This design was run with a modified .lib file in place of the original IHP SG13G2 PDK's. Gate delays, capacitances and power were changed (see the excerpt below), so these are not the results of the original IHP SG13G2. The PDK's .lef, .gds and wire RC files are unchanged.

**config.mk**
```make
export PLATFORM = ihp-sg13g2
export DESIGN_NAME = fetch_unit_flat
export DESIGN_NICKNAME = d
export VERILOG_FILES = /design/src/rtl/fetch_unit_if.sv /design/src/rtl/fetch_unit.sv /design/src/flat_wrapper.sv
export SDC_FILE = /design/constraint.sdc
export NUM_CORES = 1
export LEC_CHECK = 0
export BUFFER_PORTS_ARGS = -buffer_cell sg13g2_buf_2
export CAP_MARGIN = 10
export CORE_MARGIN = 20
export CORE_UTILIZATION = 40
export CTS_CLUSTER_DIAMETER = 50
export DETAILED_ROUTE_END_ITERATION = 8
export LIB_FILES = /design/modified/sg13g2_stdcell_typ_1p20V_25C.lib
export PLACE_DENSITY = 0.67
export SYNTH_ARGS = -nofsm -noshare
export SYNTH_HDL_FRONTEND = slang
export SYNTH_SLANG_ARGS = --single-unit
```
**constraint.sdc**
```tcl
create_clock -name clk -period 0.9 [get_ports clk]
set_input_delay 0.045 -clock clk [delete_from_list [all_inputs] [get_ports clk]]
set_output_delay 0.045 -clock clk [all_outputs]
set_load 0.1 [all_outputs]
```
**src/rtl/fetch_unit_if.sv**
```systemverilog
// Fetch-stage bus bundle: the ROM read port plus the core instruction handshake.
// Latency: none, this is wiring only.
// Backpressure: instr_ready from the core. The ROM side has no stall.
//
// Signals:
//   rom_addr       fetch -> ROM   word address, registered inside the fetch unit
//   rom_q          ROM -> fetch   data for the address presented one cycle earlier
//   redirect_valid core -> fetch  PC change request (flushes the prefetch buffer)
//   redirect_pc    core -> fetch  redirect target
//   instr_valid    fetch -> core  head of the prefetch buffer is valid
//   instr_ready    core -> fetch  core takes the head this cycle
//   instr_data     fetch -> core  head instruction word
//   instr_pc       fetch -> core  word address of the head instruction
// master = fetch unit side, slave = ROM/core side.
interface fetch_unit_if #(
    parameter int ADDR_WIDTH = 7,
    parameter int DATA_WIDTH = 32
);
    logic [ADDR_WIDTH-1:0] rom_addr;
    logic [DATA_WIDTH-1:0] rom_q;
    logic                  redirect_valid;
    logic [ADDR_WIDTH-1:0] redirect_pc;
    logic                  instr_valid;
    logic                  instr_ready;
    logic [DATA_WIDTH-1:0] instr_data;
    logic [ADDR_WIDTH-1:0] instr_pc;

    modport master (
        output rom_addr,
        input  rom_q,
        input  redirect_valid,
        input  redirect_pc,
        output instr_valid,
        input  instr_ready,
        output instr_data,
        output instr_pc
    );

    modport slave (
        input  rom_addr,
        output rom_q,
        output redirect_valid,
        output redirect_pc,
        input  instr_valid,
        output instr_ready,
        input  instr_data,
        input  instr_pc
    );
endinterface

```
**src/rtl/fetch_unit.sv**
```systemverilog
// Instruction fetch stage: drives ROM word addresses and buffers {pc, data} in a small prefetch FIFO.
// Latency: 2 cycles from address issue to instr_valid. Sustains 1 instr/cycle with instr_ready held high.
// Backpressure: stops issuing addresses when buffered + in-flight entries would exceed FIFO_DEPTH.
//
// Ports:
//   clk, rst       clock and synchronous active-high reset
//   bus (master)   ROM read port, redirect request and core instruction handshake (see fetch_unit_if)
//   halted         every fetch up to LAST_PC has been consumed and nothing is pending
//   perf_fetched   (FETCH_PERF_EN only) saturating count of instructions handed to the core
//   perf_flushes   (FETCH_PERF_EN only) saturating count of redirect cycles
// Optional feature macro: FETCH_PERF_EN adds the two performance counters.
// ADDR_WIDTH/DATA_WIDTH must match the parameters of the connected interface instance.
// FIFO_DEPTH legal range is 2..16.
module fetch_unit #(
    parameter int ADDR_WIDTH = 7,
    parameter int DATA_WIDTH = 32,
    parameter int FIFO_DEPTH = 4,
    parameter int LAST_PC    = 2**ADDR_WIDTH - 1,
    parameter int START_PC   = 0
) (
    input  logic              clk,
    input  logic              rst,
    fetch_unit_if.master      bus,
    output logic              halted
`ifdef FETCH_PERF_EN
    ,
    output logic [31:0]       perf_fetched,
    output logic [15:0]       perf_flushes
`endif
);

    localparam int CW = $clog2(FIFO_DEPTH + 1);
    localparam int PW = $clog2(FIFO_DEPTH);

    localparam logic [ADDR_WIDTH-1:0] LAST_ADDR  = ADDR_WIDTH'(LAST_PC);
    localparam logic [ADDR_WIDTH-1:0] START_ADDR = ADDR_WIDTH'(START_PC);
    localparam logic [CW:0]           DEPTH_OCC  = (CW+1)'(FIFO_DEPTH);
    localparam logic [PW-1:0]         LAST_IDX   = PW'(FIFO_DEPTH - 1);

    // ------------------------------------------------------------------
    // State
    // ------------------------------------------------------------------
    logic [ADDR_WIDTH-1:0] pc_q;
    logic                  done_q;
    logic                  inflight_q;
    logic [ADDR_WIDTH-1:0] inflight_pc_q;

    logic [CW-1:0]         count_q;
    logic [PW-1:0]         rd_ptr_q;
    logic [PW-1:0]         wr_ptr_q;

    logic [ADDR_WIDTH-1:0] mem_pc   [FIFO_DEPTH];
    logic [DATA_WIDTH-1:0] mem_data [FIFO_DEPTH];

    // ------------------------------------------------------------------
    // Handshake decode
    // ------------------------------------------------------------------
    logic          head_vld;
    logic          pop;
    logic          push;
    logic          issue;
    logic [CW:0]   occ_next;

    assign head_vld = (count_q != '0);

    // A redirect flushes the head, so a same-cycle accept is not a pop.
    assign pop  = head_vld & bus.instr_ready & ~bus.redirect_valid;

    // The ROM answer for last cycle's address lands now; a redirect discards it.
    assign push = inflight_q & ~bus.redirect_valid;

    // Slots that will be taken after this edge if nothing new is issued.
    // pop implies count_q >= 1, so this never underflows.
    assign occ_next = {1'b0, count_q} + (CW+1)'(inflight_q) - (CW+1)'(pop);

    assign issue = ~done_q & ~bus.redirect_valid & (occ_next < DEPTH_OCC);

    // ------------------------------------------------------------------
    // PC / request tracking
    // ------------------------------------------------------------------
    always_ff @(posedge clk) begin
        if (rst) begin
            pc_q          <= START_ADDR;
            done_q        <= 1'b0;
            inflight_q    <= 1'b0;
            inflight_pc_q <= START_ADDR;
        end else if (bus.redirect_valid) begin
            pc_q       <= bus.redirect_pc;
            // A target beyond the last fetchable word leaves nothing to do.
            done_q     <= (bus.redirect_pc > LAST_ADDR);
            inflight_q <= 1'b0;
        end else if (issue) begin
            inflight_q    <= 1'b1;
            inflight_pc_q <= pc_q;
            // Park on LAST_PC instead of incrementing so pc_q never wraps.
            if (pc_q == LAST_ADDR) begin
                done_q <= 1'b1;
            end else begin
                pc_q <= pc_q + ADDR_WIDTH'(1);
            end
        end else begin
            inflight_q <= 1'b0;
        end
    end

    // ------------------------------------------------------------------
    // Prefetch FIFO control
    // ------------------------------------------------------------------
    function automatic logic [PW-1:0] ptr_inc(input logic [PW-1:0] p);
        // Explicit wrap so non-power-of-two depths work.
        return (p == LAST_IDX) ? '0 : p + PW'(1);
    endfunction

    always_ff @(posedge clk) begin
        if (rst || bus.redirect_valid) begin
            count_q  <= '0;
            rd_ptr_q <= '0;
            wr_ptr_q <= '0;
        end else begin
            if (push) begin
                wr_ptr_q <= ptr_inc(wr_ptr_q);
            end
            if (pop) begin
                rd_ptr_q <= ptr_inc(rd_ptr_q);
            end
            case ({push, pop})
                2'b10:   count_q <= count_q + CW'(1);
                2'b01:   count_q <= count_q - CW'(1);
                default: count_q <= count_q;
            endcase
        end
    end

    // Storage carries no reset: entries are only observed while counted valid.
    always_ff @(posedge clk) begin
        if (push) begin
            mem_pc[wr_ptr_q]   <= inflight_pc_q;
            mem_data[wr_ptr_q] <= bus.rom_q;
        end
    end

    // ------------------------------------------------------------------
    // Outputs
    // ------------------------------------------------------------------
    assign bus.rom_addr    = pc_q;
    assign bus.instr_valid = head_vld;
    assign bus.instr_data  = mem_data[rd_ptr_q];
    assign bus.instr_pc    = mem_pc[rd_ptr_q];

    assign halted = done_q & ~inflight_q & (count_q == '0);

`ifdef FETCH_PERF_EN
    // ------------------------------------------------------------------
    // Performance counters (saturating)
    // ------------------------------------------------------------------
    logic [31:0] fetched_q;
    logic [15:0] flushes_q;

    always_ff @(posedge clk) begin
        if (rst) begin
            fetched_q <= '0;
            flushes_q <= '0;
        end else begin
            if (pop && (fetched_q != '1)) begin
                fetched_q <= fetched_q + 32'd1;
            end
            if (bus.redirect_valid && (flushes_q != '1)) begin
                flushes_q <= flushes_q + 16'd1;
            end
        end
    end

    assign perf_fetched = fetched_q;
    assign perf_flushes = flushes_q;
`endif

endmodule
```
**src/flat_wrapper.sv**
```systemverilog
// flat-port wrapper written by rule: the top's interface ports become plain ports
module fetch_unit_flat 
#(
    parameter int ADDR_WIDTH = 7,
    parameter int DATA_WIDTH = 32,
    parameter int FIFO_DEPTH = 4,
    parameter int LAST_PC    = 2**ADDR_WIDTH - 1,
    parameter int START_PC   = 0
)
  (clk, rst, halted, bus_rom_addr, bus_rom_q, bus_redirect_valid, bus_redirect_pc, bus_instr_valid, bus_instr_ready, bus_instr_data, bus_instr_pc);
  fetch_unit_if #(.ADDR_WIDTH(ADDR_WIDTH), .DATA_WIDTH(DATA_WIDTH)) bus_i ();
  input  logic clk;
  input  logic rst;
  output logic halted;
  output wire logic [$bits(bus_i.rom_addr)-1:0] bus_rom_addr;
  input wire logic [$bits(bus_i.rom_q)-1:0] bus_rom_q;
  input wire logic [$bits(bus_i.redirect_valid)-1:0] bus_redirect_valid;
  input wire logic [$bits(bus_i.redirect_pc)-1:0] bus_redirect_pc;
  output wire logic [$bits(bus_i.instr_valid)-1:0] bus_instr_valid;
  input wire logic [$bits(bus_i.instr_ready)-1:0] bus_instr_ready;
  output wire logic [$bits(bus_i.instr_data)-1:0] bus_instr_data;
  output wire logic [$bits(bus_i.instr_pc)-1:0] bus_instr_pc;
  assign bus_rom_addr = bus_i.rom_addr;
  assign bus_i.rom_q = bus_rom_q;
  assign bus_i.redirect_valid = bus_redirect_valid;
  assign bus_i.redirect_pc = bus_redirect_pc;
  assign bus_instr_valid = bus_i.instr_valid;
  assign bus_i.instr_ready = bus_instr_ready;
  assign bus_instr_data = bus_i.instr_data;
  assign bus_instr_pc = bus_i.instr_pc;
  fetch_unit #(.ADDR_WIDTH(ADDR_WIDTH), .DATA_WIDTH(DATA_WIDTH), .FIFO_DEPTH(FIFO_DEPTH), .LAST_PC(LAST_PC), .START_PC(START_PC)) u_core (.clk(clk), .rst(rst), .bus(bus_i), .halted(halted));
endmodule
```
**ihp-sg13g2_excerpts/config.mk**
```make
# Some lines of ihp-sg13g2/config.mk
# A value set with ?= is a default, which the design's own settings replace.
export DONT_USE_CELLS += \
sg13g2_lgcp_1 \
sg13g2_sighold \
sg13g2_slgcp_1 \
sg13g2_dfrbp_2
export IO_PLACER_V ?= Metal2
export IO_PLACER_H ?= Metal3
export CORE_MARGIN ?= 17.5
export PLACE_DENSITY ?= 0.65
export MIN_ROUTING_LAYER    ?= Metal2
export MAX_ROUTING_LAYER    ?= Metal5
```
**ihp-sg13g2_excerpts/tech.lef**
```lef
# Some lines of ihp-sg13g2/lef/sg13g2_tech.lef
LAYER Metal2
  TYPE ROUTING ;
  DIRECTION VERTICAL ;
  PITCH 0.48 ;
  WIDTH 0.20 ;
END Metal2
LAYER Metal3
  TYPE ROUTING ;
  DIRECTION HORIZONTAL ;
  PITCH 0.42 ;
  WIDTH 0.20 ;
END Metal3
LAYER Metal4
  TYPE ROUTING ;
  DIRECTION VERTICAL ;
  PITCH 0.48 ;
  WIDTH 0.20 ;
END Metal4
LAYER Metal5
  TYPE ROUTING ;
  DIRECTION HORIZONTAL ;
  PITCH 0.42 ;
  WIDTH 0.20 ;
END Metal5
# Some lines of ihp-sg13g2/lef/sg13g2_stdcell.lef
SITE CoreSite
  CLASS CORE ;
  SIZE 0.48 BY 3.78 ;
END CoreSite
```
**ihp-sg13g2_excerpts/setRC.tcl**
```tcl
# Some lines of ihp-sg13g2/setRC.tcl
# kohm/um and pF/um, for estimates until the routed wires are extracted.
set_layer_rc -layer Metal2 -resistance 2.53519E-03 -capacitance 1.69121E-04
set_layer_rc -layer Metal3 -resistance 1.54329E-03 -capacitance 1.82832E-04
set_layer_rc -layer Metal4 -resistance 6.31424E-04 -capacitance 1.66454E-04
set_layer_rc -layer Metal5 -resistance 6.84051E-04 -capacitance 8.57431E-05
set_wire_rc -signal -resistance 2.07259E-03 -capacitance 1.73072E-04
set_wire_rc -clock -resistance 2.48603E-03 -capacitance 1.44812E-04
```
**ihp-sg13g2_excerpts/modified/cells.lib**
```liberty
/* Modified .lib (not the original IHP SG13G2 values) */
/* An excerpt, not the whole library; the values are the modified ones that the flow read. It holds,
   for a selection of cell families, the type with the most total area after synthesis of the first
   run. It also covers part of the worst setup path after layout of the first run. Delay tables are
   given for some arcs of that path, cut to the rows and columns near its slews and loads. Of an
   arc's conditions, only those that set its delay on the path are kept. The other tables are
   samples, cut to their first index points. Other cells, attributes and tables are omitted. */
/* /design/modified/sg13g2_stdcell_typ_1p20V_25C.lib (modified) */
library (sg13g2_stdcell_typ_1p20V_25C) {
  delay_model : table_lookup;
  capacitive_load_unit (1,pf);
  leakage_power_unit : "1pW";
  time_unit : "1ns";
  voltage_unit : "1V";
  input_threshold_pct_fall : 50;
  input_threshold_pct_rise : 50;
  nom_voltage : 1.2;
  output_threshold_pct_fall : 50;
  output_threshold_pct_rise : 50;
  slew_lower_threshold_pct_fall : 20;
  slew_lower_threshold_pct_rise : 20;
  slew_upper_threshold_pct_fall : 80;
  slew_upper_threshold_pct_rise : 80;
  power_lut_template (POWER_7x7ds1) {
    variable_1 : input_transition_time;
    variable_2 : total_output_net_capacitance;
  }
  lu_table_template (TIMING_DELAY_7x7ds1) {
    variable_1 : input_net_transition;
    variable_2 : total_output_net_capacitance;
  }
  power_lut_template (passive_POWER_7x1ds1) {
    variable_1 : input_transition_time;
  }
  cell (sg13g2_a21oi_1) {
    area : 9.072;
    cell_leakage_power : 75.5548;
    pin (Y) {
      direction : "output";
      function : "!((A1*A2)+B1)";
      timing () {
        related_pin : "A1";
        timing_sense : negative_unate;
        timing_type : combinational;
        cell_fall (TIMING_DELAY_7x7ds1) {
          index_1 ("0.0966, 0.174");
          index_2 ("0.001, 0.0234, 0.039");
          values ( \
            "0.0583377, 0.149844, 0.204757", \
            "0.0738364, 0.181251, 0.239219" \
          );
        }
      }
    }
    pin (A1) {
      direction : "input";
      capacitance : 0.0030742;
      rise_capacitance : 0.00304564;
      fall_capacitance : 0.00310276;
    }
    pin (A2) {
      direction : "input";
      capacitance : 0.00311048;
      rise_capacitance : 0.00315774;
      fall_capacitance : 0.00306322;
    }
    pin (B1) {
      direction : "input";
      capacitance : 0.00293586;
      rise_capacitance : 0.00300778;
      fall_capacitance : 0.00286395;
    }
  }
  cell (sg13g2_and4_1) {
    area : 14.5152;
    cell_leakage_power : 103.298;
    pin (X) {
      direction : "output";
      function : "(A*B*C*D)";
      timing () {
        related_pin : "A";
        timing_sense : positive_unate;
        timing_type : combinational;
        cell_rise (TIMING_DELAY_7x7ds1) {
          index_1 ("0.0186, 0.0966, 0.174");
          index_2 ("0.001, 0.0234, 0.039");
          values ( \
            "0.0773724, 0.133722, 0.164708", \
            "0.0978248, 0.154641, 0.185572", \
            "0.114529, 0.171969, 0.203106" \
          );
        }
      }
    }
    pin (A) {
      direction : "input";
      capacitance : 0.00189582;
      rise_capacitance : 0.00188512;
      fall_capacitance : 0.00190651;
    }
    pin (B) {
      direction : "input";
      capacitance : 0.00199663;
      rise_capacitance : 0.00202421;
      fall_capacitance : 0.00196905;
    }
    pin (C) {
      direction : "input";
      capacitance : 0.00199295;
      rise_capacitance : 0.00202798;
      fall_capacitance : 0.00195793;
    }
    pin (D) {
      direction : "input";
      capacitance : 0.00199932;
      rise_capacitance : 0.0020419;
      fall_capacitance : 0.00195674;
    }
  }
  cell (sg13g2_buf_2) {
    area : 9.072;
    pin (X) {
      direction : "output";
      function : "A";
      timing () {
        related_pin : "A";
        timing_sense : positive_unate;
        timing_type : combinational;
        cell_fall (TIMING_DELAY_7x7ds1) {
          index_1 ("0.0186, 0.0966");
          index_2 ("0.001, 0.0468, 0.078");
          values ( \
            "0.0433439, 0.0870233, 0.111971", \
            "0.0691034, 0.113706, 0.138714" \
          );
        }
      }
    }
    pin (A) {
      direction : "input";
      capacitance : 0.00277642;
      rise_capacitance : 0.00282278;
      fall_capacitance : 0.00273005;
    }
  }
  cell (sg13g2_buf_8) {
    area : 23.5872;
    cell_leakage_power : 803.52;
    pin (X) {
      direction : "output";
      function : "A";
      internal_power () {
        related_pin : "A";
        rise_power (POWER_7x7ds1) {
          index_1 ("0.0186, 0.0966");
          index_2 ("0.001, 0.1872, 0.312");
          values ( \
            "0.0291557, 0.0324903, 0.0326589", \
            "0.0285814, 0.0308888, 0.0316866" \
          );
        }
      }
    }
    pin (A) {
      direction : "input";
      capacitance : 0.00907973;
      rise_capacitance : 0.00923138;
      fall_capacitance : 0.00892808;
    }
  }
  cell (sg13g2_dfrbpq_1) {
    area : 48.9888;
    cell_leakage_power : 342.046;
    pin (Q) {
      direction : "output";
      function : "IQ";
    }
    pin (CLK) {
      direction : "input";
      capacitance : 0.0026035;
      rise_capacitance : 0.00279119;
      fall_capacitance : 0.00238453;
      internal_power () {
        rise_power (passive_POWER_7x1ds1) {
          index_1 ("0.0186, 0.0966, 0.174");
          values ( \
            "0.0079537, 0.00767556, 0.00769457" \
          );
        }
      }
    }
    pin (D) {
      direction : "input";
      capacitance : 0.00133444;
      rise_capacitance : 0.00132496;
      fall_capacitance : 0.00134394;
    }
    pin (RESET_B) {
      direction : "input";
      capacitance : 0.00478146;
      rise_capacitance : 0.00479079;
      fall_capacitance : 0.00477368;
    }
    ff (IQ,IQN) {
      clear : "RESET_B'";
      clocked_on : "CLK";
      next_state : "D";
    }
  }
  cell (sg13g2_dfrbpq_2) {
    area : 50.8032;
    pin (Q) {
      direction : "output";
      function : "IQ";
      timing () {
        related_pin : "CLK";
        timing_sense : non_unate;
        timing_type : rising_edge;
        cell_fall (TIMING_DELAY_7x7ds1) {
          index_1 ("0.0186, 0.0966");
          index_2 ("0.001, 0.0468");
          values ( \
            "0.150116, 0.206252", \
            "0.183936, 0.240007" \
          );
        }
      }
    }
    pin (CLK) {
      direction : "input";
      capacitance : 0.00261232;
      rise_capacitance : 0.00280033;
      fall_capacitance : 0.00239297;
    }
    pin (D) {
      direction : "input";
      capacitance : 0.00133788;
      rise_capacitance : 0.00132853;
      fall_capacitance : 0.00134725;
    }
    pin (RESET_B) {
      direction : "input";
      capacitance : 0.00482288;
      rise_capacitance : 0.00483262;
      fall_capacitance : 0.00481476;
    }
    ff (IQ,IQN) {
      clear : "RESET_B'";
      clocked_on : "CLK";
      next_state : "D";
    }
  }
  cell (sg13g2_inv_1) {
    area : 5.4432;
    cell_leakage_power : 43.4722;
    pin (Y) {
      direction : "output";
      function : "!(A)";
      timing () {
        related_pin : "A";
        timing_sense : negative_unate;
        timing_type : combinational;
        cell_rise (TIMING_DELAY_7x7ds1) {
          index_1 ("0.0186, 0.0966, 0.174");
          index_2 ("0.001, 0.0234, 0.039");
          values ( \
            "0.0131614, 0.054334, 0.0820077", \
            "0.0254934, 0.0815226, 0.110299", \
            "0.031654, 0.103059, 0.135192" \
          );
        }
      }
    }
    pin (A) {
      direction : "input";
      capacitance : 0.00237998;
      rise_capacitance : 0.00242294;
      fall_capacitance : 0.00233704;
    }
  }
  cell (sg13g2_mux2_1) {
    area : 18.144;
    cell_leakage_power : 293.143;
    pin (X) {
      direction : "output";
      function : "(!S*A0)+(S*A1)";
      timing () {
        related_pin : "A0";
        timing_sense : positive_unate;
        timing_type : combinational;
        cell_rise (TIMING_DELAY_7x7ds1) {
          index_1 ("0.0186, 0.0966, 0.174");
          index_2 ("0.001, 0.0234, 0.039");
          values ( \
            "0.0536561, 0.101618, 0.131766", \
            "0.0777754, 0.125964, 0.156177", \
            "0.0941884, 0.142983, 0.173293" \
          );
        }
      }
      internal_power () {
        related_pin : "S";
        rise_power (POWER_7x7ds1) {
          index_1 ("0.0186, 0.0966");
          index_2 ("0.001, 0.0234, 0.039");
          values ( \
            "0.00934907, 0.00974109, 0.00976942", \
            "0.00925499, 0.00962713, 0.00968728" \
          );
        }
      }
    }
    pin (A0) {
      direction : "input";
      capacitance : 0.00275274;
      rise_capacitance : 0.00279478;
      fall_capacitance : 0.0027107;
    }
    pin (A1) {
      direction : "input";
      capacitance : 0.00285576;
      rise_capacitance : 0.00289763;
      fall_capacitance : 0.0028139;
    }
    pin (S) {
      direction : "input";
      capacitance : 0.00499981;
      rise_capacitance : 0.00504562;
      fall_capacitance : 0.00495399;
    }
  }
  cell (sg13g2_nand2b_1) {
    area : 9.072;
    cell_leakage_power : 128.618;
    pin (Y) {
      direction : "output";
      function : "!(!A_N*B)";
      timing () {
        related_pin : "A_N";
        timing_sense : positive_unate;
        timing_type : combinational;
        cell_rise (TIMING_DELAY_7x7ds1) {
          index_1 ("0.0186, 0.0966, 0.174");
          index_2 ("0.001, 0.0234, 0.039");
          values ( \
            "0.0500063, 0.11286, 0.154641", \
            "0.0820235, 0.145426, 0.187385", \
            "0.102216, 0.166198, 0.208092" \
          );
        }
      }
    }
    pin (A_N) {
      direction : "input";
      capacitance : 0.00257851;
      rise_capacitance : 0.00261291;
      fall_capacitance : 0.0025441;
    }
    pin (B) {
      direction : "input";
      capacitance : 0.00347918;
      rise_capacitance : 0.00361527;
      fall_capacitance : 0.0033431;
    }
  }
  cell (sg13g2_nor2_1) {
    area : 7.2576;
    cell_leakage_power : 87.8989;
    pin (Y) {
      direction : "output";
      function : "!(A+B)";
    }
    pin (A) {
      direction : "input";
      capacitance : 0.00279743;
      rise_capacitance : 0.00277121;
      fall_capacitance : 0.00282365;
    }
    pin (B) {
      direction : "input";
      capacitance : 0.00268554;
      rise_capacitance : 0.00275335;
      fall_capacitance : 0.00261771;
    }
  }
  cell (sg13g2_nor4_2) {
    area : 21.7728;
    pin (Y) {
      direction : "output";
      function : "!(A+B+C+D)";
      timing () {
        related_pin : "C";
        timing_sense : negative_unate;
        timing_type : combinational;
        cell_rise (TIMING_DELAY_7x7ds1) {
          index_1 ("0.0186, 0.0966");
          index_2 ("0.001, 0.0468");
          values ( \
            "0.0722768, 0.28954", \
            "0.0909804, 0.310177" \
          );
        }
      }
    }
    pin (A) {
      direction : "input";
      capacitance : 0.00529817;
      rise_capacitance : 0.00523696;
      fall_capacitance : 0.00535937;
    }
    pin (B) {
      direction : "input";
      capacitance : 0.00525979;
      rise_capacitance : 0.00524383;
      fall_capacitance : 0.00527574;
    }
    pin (C) {
      direction : "input";
      capacitance : 0.0052183;
      rise_capacitance : 0.00524414;
      fall_capacitance : 0.00519245;
    }
    pin (D) {
      direction : "input";
      capacitance : 0.00509125;
      rise_capacitance : 0.00526119;
      fall_capacitance : 0.00492132;
    }
  }
  cell (sg13g2_o21ai_1) {
    area : 9.072;
    cell_leakage_power : 96.2464;
    pin (Y) {
      direction : "output";
      function : "!((A1+A2)*B1)";
      timing () {
        related_pin : "B1";
        timing_sense : negative_unate;
        timing_type : combinational;
        when : "(!A1 * A2)";
        cell_fall (TIMING_DELAY_7x7ds1) {
          index_1 ("0.0186, 0.0966");
          index_2 ("0.001, 0.0234");
          values ( \
            "0.0265633, 0.109116", \
            "0.0446473, 0.143467" \
          );
        }
      }
    }
    pin (A1) {
      direction : "input";
      capacitance : 0.00279839;
      rise_capacitance : 0.00287527;
      fall_capacitance : 0.0027215;
    }
    pin (A2) {
      direction : "input";
      capacitance : 0.0027727;
      rise_capacitance : 0.00292786;
      fall_capacitance : 0.00261754;
    }
    pin (B1) {
      direction : "input";
      capacitance : 0.00266399;
      rise_capacitance : 0.00273868;
      fall_capacitance : 0.0025893;
    }
  }
  cell (sg13g2_or3_1) {
    area : 12.7008;
    cell_leakage_power : 107.292;
    pin (X) {
      direction : "output";
      function : "(A+B+C)";
      timing () {
        related_pin : "A";
        timing_sense : positive_unate;
        timing_type : combinational;
        cell_rise (TIMING_DELAY_7x7ds1) {
          index_1 ("0.0186, 0.0966");
          index_2 ("0.001, 0.0234");
          values ( \
            "0.0626197, 0.128231", \
            "0.102279, 0.168273" \
          );
        }
      }
    }
    pin (A) {
      direction : "input";
      capacitance : 0.00300931;
      rise_capacitance : 0.00302158;
      fall_capacitance : 0.00299705;
    }
    pin (B) {
      direction : "input";
      capacitance : 0.00293205;
      rise_capacitance : 0.00297468;
      fall_capacitance : 0.00288942;
    }
    pin (C) {
      direction : "input";
      capacitance : 0.00278757;
      rise_capacitance : 0.00289929;
      fall_capacitance : 0.00267586;
    }
  }
  cell (sg13g2_tiehi) {
    area : 7.2576;
    cell_leakage_power : 35.4203;
    pin (L_HI) {
      direction : "output";
      function : "1";
    }
  }
  cell (sg13g2_xnor2_1) {
    area : 14.5152;
    cell_leakage_power : 175.29;
    pin (Y) {
      direction : "output";
      function : "!(A^B)";
      timing () {
        related_pin : "A";
        timing_sense : non_unate;
        timing_type : combinational;
        cell_rise (TIMING_DELAY_7x7ds1) {
          index_1 ("0.0186, 0.0966");
          index_2 ("0.001, 0.0234, 0.039");
          values ( \
            "0.0397092, 0.136083, 0.201733", \
            "0.0598146, 0.159566, 0.225482" \
          );
        }
      }
    }
    pin (A) {
      direction : "input";
      capacitance : 0.00449743;
      rise_capacitance : 0.00452398;
      fall_capacitance : 0.00447088;
    }
    pin (B) {
      direction : "input";
      capacitance : 0.00407065;
      rise_capacitance : 0.00408769;
      fall_capacitance : 0.00405361;
    }
  }
}
```
# results with the modified .lib
# ---- The excerpt's cells in the synthesized netlist of the first run
# lib_cell n total_area_um2
set synth_cells_by_type {}
lappend synth_cells_by_type {dfrbpq_1 181 8867.0}
lappend synth_cells_by_type {mux2_1 157 2848.6}
lappend synth_cells_by_type {buf_8 7 165.1}
lappend synth_cells_by_type {a21oi_1 15 136.1}
lappend synth_cells_by_type {buf_2 14 127.0}
lappend synth_cells_by_type {nand2b_1 13 117.9}
lappend synth_cells_by_type {xnor2_1 8 116.1}
lappend synth_cells_by_type {nor2_1 14 101.6}
lappend synth_cells_by_type {o21ai_1 7 63.5}
lappend synth_cells_by_type {inv_1 10 54.4}
lappend synth_cells_by_type {nor4_2 2 43.5}
lappend synth_cells_by_type {or3_1 3 38.1}
lappend synth_cells_by_type {and4_1 2 29.0}
lappend synth_cells_by_type {tiehi 1 7.3}
lappend synth_cells_by_type {{other types (22)} 99 2093.8}
lappend synth_cells_by_type {{all cells} 533 14809.1}

# ---- Cell delays on the worst setup path of the routed design of the first run
# With extracted wires. A load is pins plus wire; the timer also models wire resistance, so a delay can differ from the table's value at that load.
dict set report layout_path_start {
  kind {flip-flop to flip-flop}
  launch_clock_arrival_ns 0.2533
}
# lib_cell pins edges input_wire_delay_ns input_slew_ns output_load_pF cell_delay_ns t_out_ns
set layout_path_arcs {}
lappend layout_path_arcs {dfrbpq_2 CLK->Q rise->fall 0.0000 0.0186 0.0172 0.1699 0.4232}
lappend layout_path_arcs {buf_4 A->X fall->fall 0.0001 0.0353 0.0213 0.0599 0.4832}
lappend layout_path_arcs {a21oi_2 A1->Y fall->rise 0.0004 0.0217 0.0038 0.0442 0.5278}
lappend layout_path_arcs {o21ai_1 B1->Y rise->fall 0.0000 0.0424 0.0125 0.0770 0.6048}
lappend layout_path_arcs {buf_2 A->X fall->fall 0.0002 0.0774 0.0207 0.0817 0.6867}
lappend layout_path_arcs {nor4_2 A->Y fall->rise 0.0002 0.0317 0.0144 0.1549 0.8418}
lappend layout_path_arcs {a21oi_1 A1->Y rise->fall 0.0001 0.1397 0.0099 0.1068 0.9488}
lappend layout_path_arcs {nor4_2 C->Y fall->rise 0.0001 0.0779 0.0038 0.1001 1.0490}
dict set report layout_path_end {
  t_arrival_ns 1.0490
  required_ns 1.0358
  path_slack_ns -0.0132
}

# results with the modified .lib
==> results of run 1 <==
metrics by stage:
| stage | setup slack, ns | cell area [sq um] | hold slack (ns) | std cells |
|---|---|---|---|---|
| final | -0.0132 | 20800 | 0.0291 | 951 |
| after global routing | -0.0523 | 20800 | 0.0338 | 951 |
| after CTS | -0.0327 | 20500 | 0.0128 | 940 |
| after global placement | 0.0388 | 18100 | 0.163 | 833 |
| after floorplan | -0.117 | 16100 | 0.139 | 713 |
| after detailed placement | 0.0308 | 18100 | 0.164 | 833 |
power breakdown:
| group | switching (mW) | internal (mW) | total [mW] |
|---|---|---|---|
| combinational | 1.88 | 1.25 | 3.12 |
| clock | 2.55 | 4.34 | 6.90 |
| sequential | 0.164 | 8.32 | 8.49 |
| total | 4.59 | 13.9 | 18.5 |
sequential cells by signal, indices dropped and copies added (netlist names), named ones only:
| register | cells |
|---|---|
| u_core.rd_ptr_q | 2 |
| u_core.done_q | 1 |
| u_core.inflight_q | 1 |
| u_core.inflight_pc_q | 7 |
| u_core.wr_ptr_q | 2 |
| u_core.mem_pc | 28 |
| u_core.count_q | 3 |
| u_core.mem_data | 128 |
| u_core.bus.rom_addr | 7 |
kinds of logic after synthesis:
family | Yosys count
XOR/XNOR | 9
multiplexers | 196
flip-flops | 181
AO/OA/AOI/OAI | 26
buffers and inverters | 45
other | 1
AND/OR/NAND/NOR | 75
layer usage:
| metal | GRT usage [%] | share of wire (%) |
|---|---|---|
| Metal3 | 10.1 | 44 |
| Metal5 | 0 | 0 |
| Metal4 | 0 | 0.67 |
| Metal2 | 15.2 | 55 |
how the worst max path moves through the flow:
stage | startpoint | to | slack (ns)
floorplan | u_core.count_q[0] | halted | -0.12
global placement | u_core.inflight_q | u_core.bus.rom_addr[3] | 0.04
detailed placement | u_core.inflight_q | u_core.bus.rom_addr[3] | 0.03
CTS | flip-flop | bus_instr_data[25] | -0.03
global route | u_core.count_q[0] | u_core.bus.rom_addr[3] | -0.05
finish | u_core.count_q[0] | u_core.bus.rom_addr[3] | -0.01
placed cells by master, fill, tap and decap left out, drive strengths merged:
cell type	instances
a21o	1
a21oi	16
a221oi	2
and2	1
and4	2
buf	230
dfrbpq	181
dlygate4sd3	41
inv	12
mux2	157
mux4	39
nand2	15
nand2b	13
nand3	2
nand3b	1
nand4	2
nor2	16
nor2b	5
nor3	10
nor4	4
o21ai	7
or2	1
or3	3
tiehi	181
xnor2	8
xor2	1
Yosys cell counts (2+ instances only):
cell type	count
sg13g2_buf_4	4
sg13g2_dfrbpq_1	181
sg13g2_buf_2	14
sg13g2_nor4_1	2
sg13g2_inv_1	10
sg13g2_nor4_2	2
sg13g2_nor2_2	2
sg13g2_buf_8	7
sg13g2_nand4_1	2
sg13g2_or3_1	3
sg13g2_nand2_1	13
sg13g2_o21ai_1	7
sg13g2_nor3_2	4
sg13g2_nor2b_1	4
sg13g2_mux2_1	157
sg13g2_xnor2_1	8
sg13g2_and4_1	2
sg13g2_a221oi_1	2
sg13g2_nor2_1	14
sg13g2_a21oi_1	15
sg13g2_nand3_1	2
sg13g2_nand2b_1	13
sg13g2_buf_1	8
sg13g2_nor3_1	6
sg13g2_mux4_1	39
sg13g2_nand2_2	2
layout make-up:
class / count / share of cell area (%)
Clock buffer: 60 / 7.71
Tie cell: 181 / 6.31
Sequential cell: 181 / 42.7
Clock inverter: 1 / 0.0262
Timing Repair Buffer: 211 / 16.6
Multi-Input combinational cell: 306 / 26.4
Inverter: 11 / 0.296
timing repair:
action	4_1_cts	5_1_grt
pin swaps	2	10
setup endpoints to repair	41	46
gates resized for setup	18	21
hold endpoints to repair	137	0
hold buffers	41	0
setup buffers	6	11
worst reg2reg max path, stage by stage (launching register included):
cell	delay, ns
sg13g2_dfrbpq_2	0.17
sg13g2_buf_4	0.06
sg13g2_a21oi_2	0.04
sg13g2_o21ai_1	0.08
sg13g2_buf_2	0.08
sg13g2_nor4_2	0.16
sg13g2_a21oi_1	0.11
sg13g2_nor4_2	0.10
==> reports/results.ini, run 1 <==
[floorplanning]
design.die.area_sq_um = 54000
fp.dieH_um = 232
rows = 50
die_width_um = 232
design.portCount = 91
placeableCoreArea_sq_um = 36300
initial_core_util_pct = 40.8
floorplan.tapcells = 0

[power_and_ir_drop]
power.total_mw = 18.5
power.density_nw_per_um2 = 889
leakagePower_nw = 825
irDropWorstVdd_uv = 10300

[worst_setup_path]
worstRegToRegCells = 7
critical_path.slowest_cell = sg13g2_dfrbpq_2
rr_endpoint = u_core.bus.rom_addr[3]
worst-endpoint-required_ns = 1.04
worst_setup_path_start_kind = flip-flop
endpoint_kind = flip-flop
crit_type = flip-flop to flip-flop
crit_path_max_fanout = 4
regToRegSetupSlack_ns = -0.01
crit_family = simple AND/OR/NAND/NOR gates
critical_path.n_buffers_inverters = 2
cp.arrival_ns = 1.05
timing.critical_path.slowest_cell_delay_ns = 0.17
crit-reg2reg-launch = u_core.count_q[0]
critical_path.cell_chain = buf_4 > a21oi_2 > o21ai_1 > buf_2 > nor4_2 > a21oi_1 > nor4_2
crit_cells = 7
timing.critical_path.mode_cell = sg13g2_nor4_2

[synth]
synthDistinctLibCells = 36
synthSimpleGateAreaFrac_pct = 4.93
post_synth_xor_area_fraction_pct = 0.882
ys_seq_area_share_pct = 59.9
synth_area_leader_cell = sg13g2_dfrbpq_1
post_synth.cell_area_avg_sq_um = 27.8
post-synth-top-area-fraction_pct = 59.9
yosysWarningCount = 1
synth_seq_cells = 181
ys_top_cells_by_area = sg13g2_dfrbpq_1 60%, sg13g2_mux2_1 19%, sg13g2_mux4_1 10%, sg13g2_buf_8 1.1%, sg13g2_a21oi_1 0.92%
netlist_instances = 533
portion_of_netlist_area_occupied_by_mux_cells_pct = 29.3
synth_top_flop_cell = sg13g2_dfrbpq_1
synthesis.area_sq_um = 14800
synth_comb_area_leader = multiplexers
compound_gate_portion_of_the_synthesized_area_pct = 1.73

[cts]
clk_root_buffer_cell = sg13g2_buf_8
tritoncts = built
tritoncts_num_sinks = 181
cts_max_path_buffers = 3
insertion_delay_ns = 0.26
tritoncts.num_buffers = 49
clock_tree.htree_level_count = 5
clk_transition_reported_paths_ns = 0.02

[global_routing]
gr-total-overflow = 0
pin_count_of_the_biggest_net_entering_global_routing = 17
grt_antenna_before_repair = 0
grt_pass1_wl_um = 38600
number_of_global_route_vias_before_repair = 5630
grt_use_total_pct = 6.18

[route]
detailroute.via_count = 5016
routed_wire_length_um = 25000
dr_wl_metal4_um = 168
drt.antenna.violating_nets = 0
detail_route.wirelength.metal2_um = 13800
detail_route.drc_violations = 0
wl_metal3_um = 11000
detail_route.wl_per_cell_um = 26.3
dr.pass1.iters = 4
drt_iter0_drc = 126
detail_route.vias_per_cell = 5.27

[job]
drv_cap = 0

[sta]
fmaxAchievable_ghz = 1.10
setup_violations = 2
postLayoutSetupSlackWorst_ns = -0.0132
grt_setup_unrepaired = true
timing_worst_slew_pin_value_ns = 0.156
final-hold-violation-count = 0
final_max_slew_viol_count = 0
fanout_violations = 1
period_share_pct = 101
setup_total_negative_slack_ns = -0.0169
worst_clock_skew_ns = 0.00974
worst_slew_margin_rel_pct = 93.8
clock_period_minus_worst_slack_ns = 0.913

[placement]
place.gp.congestion = 0.518
buffer_ports.inserted = 90
dp.final_hpwl_um = 17800

[outcome]
failed_checks = fanout limit, setup timing
run_status = finished, violations left

[final_layout]
regArea_sq_um = 8890
fraction_of_layout_cells_with_a_size_suffix_above_1_pct = 25.2
multiInputGateArea_sq_um = 5490
syn_to_final_growth_pct = 40.5
layout.core_utilization_pct = 57.3
n_fill_cell = 1754
n_antenna_cell = 0
fin_nets = 984

[hold_path]
worstHoldPathCells = 4
hold_class = input port to flip-flop
hold_path_end = u_core.count_q[2]
hold_path.startpoint = bus_redirect_valid

No activity file was read; power rests on OpenSTA's default activity.
==> inputs of run 2 (changes only) <==
--- a/config.mk
+++ b/config.mk
@@ -12,7 +12,7 @@
 export CTS_CLUSTER_DIAMETER = 50
 export DETAILED_ROUTE_END_ITERATION = 8
 export LIB_FILES = /design/modified/sg13g2_stdcell_typ_1p20V_25C.lib
-export PLACE_DENSITY = 0.67
+export PLACE_DENSITY = 0.65
 export SYNTH_ARGS = -nofsm -noshare
 export SYNTH_HDL_FRONTEND = slang
 export SYNTH_SLANG_ARGS = --single-unit
==> constraint.sdc (replaced) <==
create_clock -name clk -period 0.95 [get_ports clk]
set_input_delay 0.0475 -clock clk [delete_from_list [all_inputs] [get_ports clk]]
set_output_delay 0.0475 -clock clk [all_outputs]
set_load 0.1 [all_outputs]
# results with the modified .lib
==> run 2 against run 1 <==
Compared with the run above:
- the flow finishes with violations (fanout limit)
- wire length up 6.5%
- hold slack better by 0.15 ns
- clock power down 5.1%
- critical path type is now flip-flop to primary output
- critical endpoint is now bus_instr_pc[1]
- largest power group unchanged
==> reports/results.ini, run 2 (same netlist as run 1, synthesis figures left out) <==
[outcome]
run_status = finished, violations left  ; unchanged
failed_checks = fanout limit  ; was fanout limit, setup timing

[power_and_ir_drop]
leakagePower_nw = 825  ; about the same
irDropWorstVdd_uv = 9660  ; was 10,300 uV
power.density_nw_per_um2 = 872  ; was 889 nW/um^2

[cts]
tritoncts_num_sinks = 181  ; unchanged
insertion_delay_ns = 0.26  ; about the same
clk_transition_reported_paths_ns = 0.02  ; about the same
clock_tree.htree_level_count = 5  ; unchanged
clk_root_buffer_cell = sg13g2_buf_8  ; unchanged
tritoncts.num_buffers = 49  ; unchanged
tritoncts = built  ; unchanged
cts_max_path_buffers = 3  ; unchanged

[worst_setup_path]
worstRegToRegCells = 5  ; was 7
critical_path.cell_chain = buf_8 > buf_1 > mux4_1 > buf_8  ; was buf_4 > a21oi_2 > o21ai_1 > buf_2 > nor4_2 > a21oi_1 > nor4_2
rr_endpoint = u_core.bus.rom_addr[3]  ; unchanged
endpoint = bus_instr_pc[1]  ; was u_core.bus.rom_addr[3]
timing.critical_path.slowest_cell_delay_ns = 0.20  ; was 0.17 ns
crit_type = flip-flop to primary output  ; was flip-flop to flip-flop
worst-endpoint-required_ns = 0.90  ; was 1.04 ns
critical_path.slowest_cell = sg13g2_mux4_1  ; was sg13g2_dfrbpq_2
worst_setup_path_start_kind = flip-flop  ; unchanged
regToRegSetupSlack_ns = 0.07  ; was -0.01 ns
cp.arrival_ns = 0.87  ; was 1.05 ns
timing.critical_path.mode_cell = sg13g2_buf_8  ; was sg13g2_nor4_2
crit-reg2reg-launch = u_core.inflight_q  ; was u_core.count_q[0]
crit_path_max_fanout = 7  ; was 4
endpoint_kind = primary output  ; was flip-flop

[global_routing]
grt_antenna_before_repair = 0  ; unchanged
grt_use_total_pct = 6.59  ; was 6.18%
number_of_global_route_vias_before_repair = 5783  ; was 5,630
gr-total-overflow = 0  ; unchanged
grt_pass1_wl_um = 41100  ; was 38,600 um
pin_count_of_the_biggest_net_entering_global_routing = 17  ; unchanged

[final_layout]
n_fill_cell = 1814  ; was 1,754
layout_top_registers = u_core.mem_data x128, u_core.mem_pc x28  ; unchanged
fin_nets = 968  ; was 984
largest_reg_flops = 128  ; unchanged
stdcell_count = 935  ; was 951
layout_commonest_cell = sg13g2_tiehi  ; unchanged
fraction_of_layout_cells_with_a_size_suffix_above_1_pct = 22.4  ; was 25.2%
n_antenna_cell = 0  ; unchanged
multiInputGateArea_sq_um = 5460  ; was 5490 sq um
post_route_cell_area_sq_um = 20000  ; was 20,800 sq um
regMostFlops = u_core.mem_data  ; unchanged
syn_to_final_growth_pct = 35.3  ; was 40.5%
most-common-layout-cells = 181 x sg13g2_tiehi, 171 x sg13g2_dfrbpq_1, 157 x sg13g2_mux2_1, 76 x sg13g2_buf_2, 73 x sg13g2_buf_8  ; was 181 x sg13g2_tiehi, 170 x sg13g2_dfrbpq_1, 157 x sg13g2_mux2_1, 109 x sg13g2_buf_8, 69 x sg13g2_buf_2
regArea_sq_um = 8890  ; about the same

[route]
routed_wire_length_um = 26600  ; was 25,000 um
detail_route.vias_per_cell = 5.52  ; was 5.27
drt.antenna.violating_nets = 0  ; unchanged
detail_route.wl_per_cell_um = 28.4  ; was 26.3 um
detail_route.drc_violations = 0  ; unchanged
dr.pass1.iters = 4  ; unchanged
detailroute.via_count = 5163  ; was 5,016
drt_iter0_drc = 174  ; was 126

[floorplanning]
rows = 50  ; unchanged
fp.dieH_um = 232  ; unchanged
initial_core_util_pct = 40.8  ; unchanged
floorplan.tapcells = 0  ; unchanged
placeableCoreArea_sq_um = 36300  ; unchanged
die_width_um = 232  ; unchanged
design.die.area_sq_um = 54000  ; unchanged
design.portCount = 91  ; unchanged

[sta]
clock_period_minus_worst_slack_ns = 0.919
timing_worst_slew_pin_value_ns = 0.180  ; was 0.156 ns
fanout_violations = 1  ; unchanged
setup_violations = 0  ; was 2
setup_total_negative_slack_ns = 0  ; was -0.0169 ns
grt_setup_unrepaired = true  ; unchanged
final_max_slew_viol_count = 0  ; unchanged
final-hold-violation-count = 0  ; unchanged
worst_clock_skew_ns = 0.00481  ; was 0.00974 ns
fmaxAchievable_ghz = 1.09
period_share_pct = 96.7
worst_slew_margin_rel_pct = 92.8  ; was 93.8%

[placement]
buffer_ports.inserted = 90  ; unchanged
placed_cells = 829  ; was 833
dp.final_hpwl_um = 19600  ; was 17,800 um
dpl_cell_area_sq_um = 17500  ; was 18,100 sq um
place.gp.congestion = 0.507  ; was 0.518

[job]
drv_cap = 0  ; unchanged

[hold_path]
hold_class = input port to flip-flop  ; unchanged

==> run 2: repair_timing <==
| item | 4_1_cts | 5_1_grt |
|---|---|---|
| endpoints found under the hold margin | 140 | 0 |
| gates resized for setup | 29 | 9 |
| pin swaps | 0 | 2 |
| setup buffers | 0 | 3 |
| hold buffers | 42 | 0 |
| endpoints found under the setup margin | 38 | 85 |
==> run 2: metrics by stage <==
| stage | utilization (%) | hold slack, ns | setup WS, ns | total power, mW |
|---|---|---|---|---|
| floorplan | - | 0.142 | -0.0699 | 10.0 |
| global placement | 48.3 | 0.180 | 0.0531 | 10.8 |
| detailed placement | 48.3 | 0.185 | 0.0143 | 10.8 |
| CTS | 55.0 | 0.164 | -0.00601 | 17.5 |
| global route | 55.2 | 0.170 | -0.0168 | 18.0 |
| finish | 55.2 | 0.179 | 0.0312 | 17.5 |
==> run 2: metal layers <==
metal	up-vias	wire length, um	GRT usage (%)
Metal5	-	0	0
Metal4	0	234	0
Metal3	46	11200	10.2
Metal2	2365	15100	16.9
Metal1	2752	-	-
==> run 2: cell type report <==
type	instances	share of cell area, %
tie	181	6.56
multi-input combinational	306	27.3
sequential	181	44.3
timing repair buffer	195	13.5
inverter	11	0.308
clock buffer	60	8.01
clock inverter	1	0.0272
==> run 2: worst min path at each step <==
| stage | start | endpoint | slack (ns) | cells past startpoint |
|---|---|---|---|---|
| final | rst | u_core.inflight_pc_q[5] | 0.18 | 3 |
| after global routing | rst | u_core.inflight_pc_q[2] | 0.17 | 3 |
| after CTS | rst | u_core.inflight_pc_q[5] | 0.16 | 3 |
| after detailed placement | rst | u_core.inflight_pc_q[5] | 0.18 | 2 |
| after global placement | rst | u_core.inflight_pc_q[3] | 0.18 | 2 |
| after floorplan | bus_redirect_pc[6] | u_core.bus.rom_addr[6] | 0.14 | 2 |
==> run 2: power by group <==
part	total [mW]	switching [mW]	internal (mW)
Sequential	8.06	0.176	7.89
Combinational	2.85	1.77	1.08
Clock	6.55	2.44	4.11
==> run 2: worst max-delay path: cells and delay by family (launching register included) <==
family,cells,cell delay [ns]
multiplexers,1,0.20
flip-flops,1,0.19
buffers and inverters,3,0.23
